==> src/rtl/edib_pkg.sv <==
// Shared types for the EDIB receiver: one-hot frame states, frame type codes
// and the sync pattern generator.
package edib_pkg;

  typedef enum logic [3:0] {
    ST_IDLE = 4'b0001,
    ST_HUNT = 4'b0010,
    ST_DATA = 4'b0100,
    ST_DONE = 4'b1000
  } state_t;

  localparam logic TYPE_CMD  = 1'b0;
  localparam logic TYPE_DATA = 1'b1;

  localparam int SYNC_MAX = 16;

  // First line bit lands in the MSB: command is 1..1 0..0, data is 0..0 1..1.
  function automatic logic [2*SYNC_MAX-1:0] sync_pattern(input int len, input logic typ);
    logic [2*SYNC_MAX-1:0] half;
    half = (32'(1) << len) - 32'(1);
    return (typ == TYPE_CMD) ? (half << len) : half;
  endfunction

endpackage

==> src/rtl/edib_bit_sampler.sv <==
// Line synchroniser, edge-resynchronised bit timer and majority-vote sampler.
// bit_stb/bit_dat are combinational from the timer; no backpressure.
module edib_bit_sampler #(
  parameter int BIT_CLKS = 576,
  parameter int SAMPLE_N = 12
) (
  input  logic clk,
  input  logic rst_n,
  input  logic line,
  output logic bit_dat,
  output logic bit_stb
);

  localparam int TW = $clog2(BIT_CLKS);
  localparam int SW = $clog2(SAMPLE_N + 1);
  localparam int W0 = BIT_CLKS / 2 - SAMPLE_N / 2;
  localparam logic [TW-1:0] T_LAST   = TW'(BIT_CLKS - 1);
  localparam logic [TW-1:0] T_WIN_LO = TW'(W0);
  localparam logic [TW-1:0] T_WIN_HI = TW'(W0 + SAMPLE_N - 1);
  localparam logic [TW-1:0] T_DEC    = TW'(W0 + SAMPLE_N);

  logic          sync1, sync2, prev;
  logic [TW-1:0] timer;
  logic [SW-1:0] sum;
  logic          line_edge;

  assign line_edge = (sync2 != prev);

  always_ff @(posedge clk or negedge rst_n) begin
    if (!rst_n) begin
      sync1 <= 1'b1;
      sync2 <= 1'b1;
      prev  <= 1'b1;
      timer <= '0;
      sum   <= '0;
    end else begin
      sync1 <= line;
      sync2 <= sync1;
      prev  <= sync2;
      if (line_edge || timer == T_LAST) timer <= '0;
      else                              timer <= timer + 1'b1;
      if (timer == '0)                                   sum <= '0;
      else if (timer >= T_WIN_LO && timer <= T_WIN_HI)   sum <= sum + SW'(sync2);
    end
  end

  // Strict majority; a tie with even SAMPLE_N resolves to 0.
  assign bit_stb = (timer == T_DEC);
  assign bit_dat = ({sum, 1'b0} > (SW + 1)'(SAMPLE_N));

endmodule

==> src/rtl/edib_rx_param.sv <==
// EDIB serial receiver: sync hunt, Manchester-pair payload + odd parity, held word.
// rx_valid rises 2 Clk after the final bit strobe; a frame arriving while a word is unacked is dropped (overrun).
module edib_rx_param
  import edib_pkg::*;
#(
  parameter int BIT_CLKS     = 576,
  parameter int SAMPLE_N     = 12,
  parameter int DATA_W       = 16,
  parameter int SYNC_LEN     = 3,
  parameter int TIMEOUT_BITS = 10200
) (
  input  logic              Clk,
  input  logic              Rstn,
  input  logic              CMDIn,
  input  logic              en,
  input  logic              rx_ack,
  output logic              rx_valid,
  output logic [DATA_W-1:0] rx_data,
  output logic              rx_type,
  output logic              par_err,
  output logic              man_err,
  output logic              overrun,
  output logic [15:0]       frame_cnt,
  output logic              timeout
);

  localparam int SL2   = 2 * SYNC_LEN;
  localparam int NBITS = 2 * (DATA_W + 1);
  localparam int IW    = $clog2(NBITS);
  localparam int CW    = $clog2(SL2 + 1);
  localparam int HW    = $clog2(TIMEOUT_BITS + 1);
  localparam logic [SL2-1:0] SYNC_CMD  = SL2'(sync_pattern(SYNC_LEN, TYPE_CMD));
  localparam logic [SL2-1:0] SYNC_DATA = SL2'(sync_pattern(SYNC_LEN, TYPE_DATA));

  logic              bit_dat, bit_stb;
  state_t            state, state_nxt;
  logic [SL2-1:0]    sync_sr, sync_next;
  logic [CW-1:0]     sync_cnt;
  logic [HW-1:0]     hunt_cnt;
  logic [IW-1:0]     idx;
  logic [DATA_W-1:0] data_sr;
  logic              par_bit, first_bit, man_flag, type_lat;
  logic              sync_full, sync_hit, last_bit, done;

  edib_bit_sampler #(.BIT_CLKS(BIT_CLKS), .SAMPLE_N(SAMPLE_N)) u_sampler (
    .clk     (Clk),
    .rst_n   (Rstn),
    .line    (CMDIn),
    .bit_dat (bit_dat),
    .bit_stb (bit_stb)
  );

  assign sync_next = {sync_sr[SL2-2:0], bit_dat};
  assign sync_full = (sync_cnt >= CW'(SL2 - 1));
  assign sync_hit  = bit_stb && sync_full && (sync_next == SYNC_CMD || sync_next == SYNC_DATA);
  assign last_bit  = bit_stb && (idx == IW'(NBITS - 1));

  always_ff @(posedge Clk or negedge Rstn) begin
    if (!Rstn) state <= ST_IDLE;
    else       state <= state_nxt;
  end

  always_comb begin
    state_nxt = state;
    done      = 1'b0;
    case (state)
      ST_IDLE: if (en) state_nxt = ST_HUNT;
      ST_HUNT: if (sync_hit) state_nxt = ST_DATA;
      ST_DATA: if (last_bit) state_nxt = ST_DONE;
      ST_DONE: begin
        done      = 1'b1;
        state_nxt = ST_HUNT;
      end
      default: state_nxt = ST_IDLE;
    endcase
    if (!en) state_nxt = ST_IDLE;
  end

  always_ff @(posedge Clk or negedge Rstn) begin
    if (!Rstn) begin
      sync_sr   <= '0;
      sync_cnt  <= '0;
      hunt_cnt  <= '0;
      idx       <= '0;
      data_sr   <= '0;
      par_bit   <= 1'b0;
      first_bit <= 1'b0;
      man_flag  <= 1'b0;
      type_lat  <= TYPE_CMD;
      timeout   <= 1'b0;
    end else begin
      timeout <= 1'b0;
      case (state)
        ST_IDLE: if (en) begin
          sync_sr  <= '0;
          sync_cnt <= '0;
          hunt_cnt <= '0;
        end
        ST_HUNT: if (bit_stb) begin
          sync_sr <= sync_next;
          if (!sync_full) sync_cnt <= sync_cnt + 1'b1;
          if (sync_hit) begin
            type_lat <= (sync_next == SYNC_DATA) ? TYPE_DATA : TYPE_CMD;
            hunt_cnt <= '0;
            idx      <= '0;
            man_flag <= 1'b0;
          end else if (hunt_cnt == HW'(TIMEOUT_BITS - 1)) begin
            hunt_cnt <= '0;
            timeout  <= 1'b1;
          end else begin
            hunt_cnt <= hunt_cnt + 1'b1;
          end
        end
        ST_DATA: if (bit_stb) begin
          idx <= idx + 1'b1;
          // Even index carries the value, odd index must be its complement.
          if (!idx[0]) begin
            first_bit <= bit_dat;
            if (idx == IW'(NBITS - 2)) par_bit <= bit_dat;
            else                       data_sr <= {data_sr[DATA_W-2:0], bit_dat};
          end else if (bit_dat == first_bit) begin
            man_flag <= 1'b1;
          end
        end
        ST_DONE: begin
          sync_sr  <= '0;
          sync_cnt <= '0;
        end
        default: ;
      endcase
    end
  end

  always_ff @(posedge Clk or negedge Rstn) begin
    if (!Rstn) begin
      rx_valid  <= 1'b0;
      rx_data   <= '0;
      rx_type   <= 1'b0;
      par_err   <= 1'b0;
      man_err   <= 1'b0;
      overrun   <= 1'b0;
      frame_cnt <= '0;
    end else begin
      if (done && (!rx_valid || rx_ack)) begin
        rx_valid  <= 1'b1;
        rx_data   <= data_sr;
        rx_type   <= type_lat;
        par_err   <= ~(^data_sr ^ par_bit);
        man_err   <= man_flag;
        frame_cnt <= frame_cnt + 16'd1;
      end else if (rx_ack) begin
        rx_valid  <= 1'b0;
      end
      if (done && rx_valid && !rx_ack) overrun <= 1'b1;
      else if (rx_ack)                 overrun <= 1'b0;
    end
  end

endmodule
==> config.mk <==
export PLATFORM = ihp-sg13g2
export DESIGN_NAME = edib_rx_param
export DESIGN_NICKNAME = d
export VERILOG_FILES = /design/src/rtl/edib_pkg.sv /design/src/rtl/edib_bit_sampler.sv /design/src/rtl/edib_rx_param.sv
export SDC_FILE = /design/constraint.sdc
export NUM_CORES = 1
export LEC_CHECK = 0
export BUFFER_PORTS_ARGS = -buffer_cell sg13g2_buf_1
export CAP_MARGIN = 20
export CORE_MARGIN = 22
export CORE_UTILIZATION = 59
export DETAILED_ROUTE_END_ITERATION = 8
export PLACE_DENSITY_LB_ADDON = 0.25
export SKIP_LAST_GASP = 1
export SLEW_MARGIN = 20
export SYNTH_ARGS = -nofsm -noshare
export SYNTH_HDL_FRONTEND = slang
export SYNTH_SLANG_ARGS = --single-unit
==> constraint.sdc <==
create_clock -name Clk -period 1.4 [get_ports Clk]
set_input_delay 0.28 -clock Clk [delete_from_list [all_inputs] [get_ports Clk]]
set_output_delay 0.28 -clock Clk [all_outputs]
set_load 0.05 [all_outputs]
==> results.toml, run 1 <==
[placement]
placed_area_mm2 = 0.00969
portBuffers = 42
place_hpwl_um = 9850
pre_cts_ws_ns = 0.0100
gp_congestion = 0.481

[power]
ir_drop_mv = 6.81
cellLeakagePower_nw = 364
pwr_density_cell_mw_per_mm2 = 582

[grt]
grt_pass1_wl_um = 21300
antenna_found_initial = 0
grt_pass1_vias = 3459
grt_max_degree = 17
grt.overflow.total = 0
track_usage_pct = 6.32

[clocking]
clk_pin_slew_ns = 0.04
htreeDepth = 4
cts_tree = "built"
clockRootBuffer = "buf_4"
cts_made_buffers = 17
clk_path_buf_depth = 2
cts_hold_buf = 0
clk_latency_ns = 0.34
cts.sinks = 107

[layout]
finish.net_count = 569
post-route-util_pct = 68.0
drive_gt1_share_pct = 9.88
register_area_mm2 = 0.00524
multiInputGateArea_mm2 = 0.00366
fillers = 674
final_area_mm2 = 0.0103
areaGrowthSynthToFinish_pct = 10.8
diodes = 0

[die]
nWellTaps = 0
fp.dieW_um = 169
rows = 32
design.core.area_mm2 = 0.0151
fp.dieArea_mm2 = 0.0287
die_y_um = 169
start_util_pct = 61.4
io_pins = 43

[worst_setup_path]
path_class = "flop to flop"
crit_required_ns = 1.62
worst_ep_arrival_time_ns = 1.53
cp-end-kind = "flop"
startpoint_type = "flop"
crit_fanout = 8

[sta]
clock_skew_ns = 0.00583
slew_headroom_pct = 88.9
period_share_pct = 93.4
setup_tns_ns = 0
setup_slack_ns = 0.0928
fin_crit_ns = 1.31
drv_fanout = 1
whs_ns = 0.0463
rsz0062_at_grt = "yes"
max_freq_ghz = 0.765
slew_viol_final = 0
finalHoldViolations = 0
finalSetupViolCount = 0
tightest_slew_ns = 0.279

[synth]
synth_area_per_cell_um2 = 20.2
synth.area.top_cells = "dfrbpq_1, mux2_1, xnor2_1"
yosys.cell_types.count = 39
ys_seq_area_share_pct = 56.6
ys_warn_count = 1
netlist.area_leader.share_pct = 56.6
synth_comb_area_leader = "simple AND/OR/NAND/NOR gates"
syn_inst = 458
ys_ff_latch = 107
syn_nets = 463
syn-cell-area_mm2 = 0.00926
synth_simple_gate_area_share_pct = 17.7
synthXorXnorAreaFrac_pct = 8.93
synthMuxAreaShare_pct = 7.58
synth-compound-area-share_pct = 5.15
synth_top_area_cell = "dfrbpq_1"

[worst_hold_path]
worstHoldPathType = "input pin to flop"

[routing]
drc = 0
firstDrtPassIters = 4
ant_nets = 0
drt-initial-drc-count = 146
avgRoutedWirePerCell_um = 23.3
num_vias = 3471
finalWirelength_um = 13200
viasPerCell = 6.12

[flow_run]
cap_violations = 0

[run_status]
violations = "fanout limit"
status = "complete, but fails checks"
==> path summary, 6_finish.rpt <==
kind | start | endpoint | slack (ns) | cells after the start
max | u_sampler.timer[8]$_DFF_PN0_ | hunt_cnt[12]$_DFFE_PN0P_ | 0.09 | 8
min | CMDIn | u_sampler.sync1$_DFF_PN1_ | 0.05 | 2
max reg2reg | u_sampler.timer[8]$_DFF_PN0_ | hunt_cnt[12]$_DFFE_PN0P_ | 0.09 | 8
min reg2reg | u_sampler.sync1$_DFF_PN1_ | u_sampler.sync2$_DFF_PN1_ | 0.20 | 0
max in group asynchronous | Rstn | frame_cnt[3]$_DFFE_PN0P_ | 0.63 | 3
min in group asynchronous | Rstn | hunt_cnt[4]$_DFFE_PN0P_ | 0.34 | 1
==> power by group <==
part / internal (W) / switching [W]
clock network: 0.000873 / 0.000698
registers: 0.00416 / 0.0000239
logic: 0.0000819 / 0.000134
total: 0.00512 / 0.000856
==> layer usage <==
| layer | GRT usage, % | part of all wire (%) | wire (µm) |
|---|---|---|---|
| Metal2 | 16.5 | 55 | 7280 |
| Metal3 | 9.62 | 43 | 5640 |
| Metal4 | 0 | 2.2 | 293 |
| Metal5 | 0 | 0 | 0 |
==> critical path, stage by stage, from the launching register on <==
cell and delay, ns:
dfrbpq_1 0.18, nor2b_2 0.12, nand4_1 0.11, buf_2 0.11, o21ai_1 0.11, buf_4 0.14, nand2_2 0.13, nor4_1 0.18
a21o_1 0.11
==> logic make-up (layout without fill, tap and decap cells) <==
family,count (synthesis),count (layout)
and+or+nand+nor,175,175
DFF,107,107
xor gates and xnor gates,57,57
AOI/OAI and AO/OA,48,48
muxes,38,38
buffers and inverters,33,142
==> layout by cell type, fill, tap and decap left out, drive strengths merged, types with 3 or more instances in the layout <==
cell type	n
nand2	36
nand3b	4
and4	9
inv	16
nand2b	3
xnor2	30
mux2	38
nor4	8
nand4	13
o21ai	22
nor2	43
nor3	9
nand3	16
dfrbpq	107
xor2	27
and2	16
or3	3
buf	126
a21o	8
and3	5
nor2b	5
or2	4
a21oi	17
==> sequential cells by signal (all words and copies together) (netlist names), 3 cells and up <==
| register | flops |
|---|---|
| data_sr | 16 |
| frame_cnt | 16 |
| hunt_cnt | 14 |
| idx | 6 |
| rx_data | 16 |
| state | 4 |
| sync_cnt | 3 |
| sync_sr | 5 |
| u_sampler.sum | 4 |
| u_sampler.timer | 10 |
==> synthesized netlist by cell type <==
master,instances
nand4_1,13
nor2b_1,3
and2_1,16
nand3b_1,4
buf_8,2
nand2_1,34
dfrbpq_1,107
nor3_2,2
a21o_1,8
mux2_1,31
a21oi_2,2
xor2_1,27
nor4_2,1
nor3_1,7
and4_2,1
nor2_2,4
inv_1,11
nand2b_2,1
o21ai_1,22
xnor2_1,30
a22oi_1,1
nand3_1,16
nand2_2,2
nand2b_1,2
or4_1,1
buf_16,2
and4_1,8
nor2_1,39
and3_1,5
nor4_1,7
or3_1,3
nor2b_2,2
mux2_2,7
or2_1,3
buf_4,5
buf_1,9
or2_2,1
buf_2,4
a21oi_1,15
==> repair_timing <==
item                                    4_1_cts  5_1_grt
resized for setup                             0        7
endpoints found under the setup margin        0       40
setup buffers                                 0       16
==> per-stage QoR <==
stage | instances | total power [W]
6_report | 567 | 0.00598
5_1_grt | 567 | 0.00614
4_1_cts | 551 | 0.00600
3_5_place_dp | 529 | 0.00443
3_3_place_gp | 529 | 0.00443
2_1_floorplan | 458 | 0.00437
==> final cells by class <==
| class | count | area share, % |
|---|---|---|
| multi-input cells | 318 | 35.6 |
| clock buffers | 17 | 3.82 |
| flip-flops and latches | 107 | 51.1 |
| repair buffers | 109 | 8.64 |
| clock inverters | 5 | 0.265 |
| inverters | 11 | 0.583 |
(Power assumes the default switching activity.)
==> inputs of run 2 (changes only) <==
HOLD_SLACK_MARGIN = 0.08   (was unset)
==> results.toml, run 2 (synthesis results as in run 1) <==
[run_status]
status = "complete, but fails checks"
violations = "fanout limit"

[sta]
period_share_pct = 93.3
setup_slack_ns = 0.0941
slew_headroom_pct = 88.9
slew_viol_final = 0
max_freq_ghz = 0.766
finalSetupViolCount = 0
fin_crit_ns = 1.31
finalHoldViolations = 0
rsz0062_at_grt = "yes"
tightest_slew_ns = 0.279
drv_fanout = 1
clock_skew_ns = 0.00584

[clocking]
clk_path_buf_depth = 2
htreeDepth = 4
cts_tree = "built"
cts.sinks = 107
clk_pin_slew_ns = 0.04
clk_latency_ns = 0.34
cts_made_buffers = 17
clockRootBuffer = "buf_4"

[worst_setup_path]
slowest_delay_ns = 0.18
cp-end-kind = "flop"
r2r-start = "u_sampler.timer[8]$_DFF_PN0_"
cp_slowest_cell = "dfrbpq_1"
worst_ep_arrival_time_ns = 1.52
worstSetupStartpoint = "u_sampler.timer[8]$_DFF_PN0_"
crit_chain = "nor2b_2, nand4_1, buf_2, o21ai_1, buf_4, nand2_2, nor4_1, a21o_1"
crit_fanout = 8
crit_required_ns = 1.62
path_class = "flop to flop"
startpoint_type = "flop"

[die]
fp.dieArea_mm2 = 0.0287
rows = 32
nWellTaps = 0
start_util_pct = 61.4
io_pins = 43
design.core.area_mm2 = 0.0151
fp.dieW_um = 169
die_y_um = 169

[placement]
portBuffers = 42
placed_area_mm2 = 0.00969
gp_congestion = 0.481
place_hpwl_um = 9850
pre_cts_ws_ns = 0.0100

[power]
ir_drop_mv = 6.82
pwr_density_cell_mw_per_mm2 = 581
cellLeakagePower_nw = 363

[routing]
ant_nets = 0
avgRoutedWirePerCell_um = 23.2
finalWirelength_um = 13200
firstDrtPassIters = 4
drc = 0
num_vias = 3483
drt-metal2-wl_um = 7160
drt-initial-drc-count = 159
wl_metal3_um = 5640
metal4WireLength_um = 419
viasPerCell = 6.12

[layout]
areaGrowthSynthToFinish_pct = 11.2
diodes = 0
final_cell_mix = "dfrbpq_1, buf_1, nor2_1, nand2_1, mux2_1"
final_common_cell = "dfrbpq_1"
drive_gt1_share_pct = 9.84
finish.net_count = 571
final_area_mm2 = 0.0103
largestRegisters = "data_sr: 16 flops, frame_cnt: 16 flops, rx_data: 16 flops"

[grt]
grt_pass1_wl_um = 21300
grt_pass1_vias = 3465
grt.overflow.total = 0
grt_max_degree = 17
antenna_found_initial = 0
track_usage_pct = 6.33

[worst_hold_path]
hp-start = "rx_ack"
worstHoldPathType = "input pin to flop"

[flow_run]
cap_violations = 0
## run 2: cell count changes in the layout (fill, tap and decap cells not counted), sizes merged
cell,change
dlygate4sd3,+2
## run 2: final timing paths
kind	endpoint	slack (ns)	depth (start not counted)
max	hunt_cnt[12]$_DFFE_PN0P_	0.09	8
min	rx_valid$_DFFE_PN0P_	0.17	3
max reg2reg	hunt_cnt[12]$_DFFE_PN0P_	0.09	8
min reg2reg	u_sampler.sync2$_DFF_PN1_	0.20	0
max in group asynchronous	frame_cnt[3]$_DFFE_PN0P_	0.65	3
min in group asynchronous	hunt_cnt[4]$_DFFE_PN0P_	0.32	1
## run 2: timing repair
item / in CTS / in global routing
hold buffers: 2 / 0
resized for setup: 0 / 7
setup endpoints to repair: 0 / 40
setup buffers: 0 / 16
hold endpoints to repair: 2 / 0
## run 2: layer usage
| metal | up-vias | global-route usage (%) | part of all wire [%] |
|---|---|---|---|
| Metal2 | 1540 | 16.5 | 54 |
| Metal5 | - | 0 | 0 |
| Metal4 | 0 | 0 | 3.2 |
| Metal1 | 1868 | - | - |
| Metal3 | 75 | 9.63 | 43 |
## run 2: cell type report
class	instances	area, µm²
fill	672	4800
clock inverter	5	27.2
multi-input combinational	318	3660
inverter	11	59.9
timing repair buffer	111	920
sequential	107	5240
clock buffer	17	392
## run 2: stage by stage
stage	utilization [%]	hold slack (ns)	total power (W)	TNS, ns	instances
2_1_floorplan	-	0.184	0.00437	0	458
3_3_place_gp	64.2	0.185	0.00443	0	529
3_5_place_dp	64.2	0.187	0.00443	0	529
4_1_cts	67.2	0.155	0.00601	0	553
5_1_grt	68.2	0.155	0.00615	-0.153	569
6_report	68.2	0.169	0.00598	0	569
## run 2: critical path: cells and delay by family (launching register included)
family,cells,cell delay (ns)
AOI/OAI and AO/OA,2,0.22
buffers and inverters,2,0.25
and+or+nand+nor,4,0.54
DFF,1,0.18
## run 2: where the power goes
group,switching (W),total (W),internal [W]
clock,0.000698,0.00157,0.000873
sequential,0.0000239,0.00419,0.00416
combinational,0.000134,0.000219,0.0000849
==> inputs of run 3 (changes only) <==
CORE_UTILIZATION = 53   (was 59)
clock period = 1.05 ns   (was 1.4 ns; I/O delays follow)
==> results.toml, run 3 (synthesis results as in run 1) <==
[run_status]
status = "complete, but fails checks"
violations = "fanout limit, setup timing"

[worst_setup_path]
worst-r2r-setup-slack_ns = -0.24
cp_slowest_cell = "dfrbpq_2"
crit-reg2reg-capture = "hunt_cnt[11]$_DFFE_PN0P_"
r2r-start = "u_sampler.timer[5]$_DFF_PN0_"
crit_chain = "nor2b_2, nand4_1, buf_2, buf_1, nor3_2, a21oi_2, buf_1, a21oi_1, o21ai_1"
critPathBufInv = 3
cp-endpoint = "hunt_cnt[11]$_DFFE_PN0P_"
crit_top_cell = "buf_1"
path_class = "flop to flop"
cp-end-kind = "flop"
reg2regPathDepth = 9
startpoint_type = "flop"
cpLargestDelayFamily = "simple AND/OR/NAND/NOR gates"
slowest_delay_ns = 0.19
cp.depth = 9
crit_fanout = 4
worstSetupStartpoint = "u_sampler.timer[5]$_DFF_PN0_"
crit_required_ns = 1.27
worst_ep_arrival_time_ns = 1.51

[sta]
setup_tns_ns = -10.02
finalHoldViolations = 0
finalSetupViolCount = 71
setup_slack_ns = -0.244
slew_headroom_pct = 91.0
rsz0062_at_grt = "yes"
slew_viol_final = 0
fin_crit_ns = 1.29
max_freq_ghz = 0.773
drv_fanout = 1
period_share_pct = 123
clock_skew_ns = 0.00653
tightest_slew_ns = 0.226

[routing]
firstDrtPassIters = 4
ant_nets = 0
avgRoutedWirePerCell_um = 22.5
finalWirelength_um = 15400
num_vias = 3917
viasPerCell = 5.71
drt-initial-drc-count = 158
drc = 0

[layout]
areaGrowthSynthToFinish_pct = 27.2
largestRegisters = "data_sr: 16 flops, frame_cnt: 16 flops, rx_data: 16 flops"
final_area_mm2 = 0.0118
final_cell_mix = "buf_1, dfrbpq_1, buf_8, nor2_1, mux2_1"
drive_gt1_share_pct = 22.9
diodes = 0
finish.net_count = 678
fillers = 760
final_common_cell = "buf_1"

[power]
cellLeakagePower_nw = 411
ir_drop_mv = 5.04
pwr_density_cell_mw_per_mm2 = 707

[die]
fp.dieArea_mm2 = 0.0311
design.core.area_mm2 = 0.0170
start_util_pct = 54.6
nWellTaps = 0
rows = 34
io_pins = 43
die_y_um = 176
fp.dieW_um = 176

[grt]
grt_use_metal3_pct = 9.94
grt_pass1_vias = 4040
use_metal2_pct = 18.4
track_usage_pct = 6.83
grt_pass1_wl_um = 25000
grt.overflow.total = 0
antenna_found_initial = 0
use_metal4_pct = 0.0146
grt_max_degree = 17
top_usage_layer = "Metal2"

[clocking]
htreeDepth = 4
cts_made_buffers = 17
clockRootBuffer = "buf_4"
cts_tree = "built"
clk_path_buf_depth = 2
clk_latency_ns = 0.34
cts.sinks = 107
clk_pin_slew_ns = 0.04

[placement]
place_hpwl_um = 11200
gp_congestion = 0.493
placed_area_mm2 = 0.0105
portBuffers = 42

[worst_hold_path]
worstHoldPathType = "input pin to flop"

[flow_run]
cap_violations = 0
-- run 3: changes by cell type in the layout (fill, tap and decap cells not counted), moves of 5 or more --
| cell | delta |
|---|---|
| buf_1 | +66 |
| buf_2 | +24 |
| buf_8 | +23 |
| dfrbpq_1 | -17 |
| dfrbpq_2 | +17 |
| nand2_1 | -8 |
| nand2_2 | +8 |
| nor2_1 | -7 |
| nor2_2 | +7 |
| nor3_1 | -5 |
| nor3_2 | +5 |
-- run 3: worst register-to-register path, stage by stage (launching register included) --
cell	delay (ns)
dfrbpq_2	0.19
nor2b_2	0.10
nand4_1	0.16
buf_2	0.15
buf_1	0.09
nor3_2	0.11
a21oi_2	0.14
buf_1	0.10
a21oi_1	0.07
o21ai_1	0.06
-- run 3: routing by layer --
layer   vias up  routed length (µm)
Metal2     1767                8950
Metal3       51                6160
Metal5        -                   0
Metal1     2099                   -
Metal4        0                 312
-- run 3: how the worst min path moves through the flow --
| stage | from | to | depth (start not counted) |
|---|---|---|---|
| floorplan | u_sampler.sync1$_DFF_PN1_ | u_sampler.sync2$_DFF_PN1_ | 0 |
| global placement | u_sampler.sync1$_DFF_PN1_ | u_sampler.sync2$_DFF_PN1_ | 0 |
| detailed placement | u_sampler.sync1$_DFF_PN1_ | u_sampler.sync2$_DFF_PN1_ | 0 |
| CTS | rx_ack | rx_valid$_DFFE_PN0P_ | 4 |
| global route | rx_ack | rx_valid$_DFFE_PN0P_ | 4 |
| finish | rx_ack | rx_valid$_DFFE_PN0P_ | 4 |
-- run 3: what timing repair did --
item / 4_1_cts / 5_1_grt
resized for setup: 43 / 62
pin swaps: 32 / 46
endpoints found under the setup margin: 103 / 107
setup buffers: 18 / 16
hold buffers: 2 / 0
endpoints found under the hold margin: 2 / 0
-- run 3: layout make-up --
class                      count  area (µm²)  share of cell area [%]
multi-input combinational    318        3820                    32.4
timing repair buffer         218        2140                    18.2
clock inverter                 5        27.2                   0.231
clock buffer                  27         464                    3.94
inverter                      11        59.9                   0.508
sequential                   107        5270                    44.7
-- run 3: per-stage QoR --
| stage | hold WS, ns | power, W | instances | setup slack [ns] | utilization [%] |
|---|---|---|---|---|---|
| floorplan | 0.184 | 0.00583 | 458 | -0.177 | - |
| global placement | 0.189 | 0.00598 | 623 | -0.201 | 62.0 |
| detailed placement | 0.188 | 0.00599 | 623 | -0.250 | 62.0 |
| CTS | 0.144 | 0.00831 | 674 | -0.235 | 67.2 |
| global route | 0.158 | 0.00859 | 686 | -0.338 | 69.5 |
| finish | 0.161 | 0.00834 | 686 | -0.244 | 69.5 |
-- run 3: report_power, final --
part,total [W],internal [W],switching (W)
combinational,0.000459,0.000223,0.000235
sequential,0.00558,0.00556,0.0000242
clock,0.00230,0.00127,0.00102
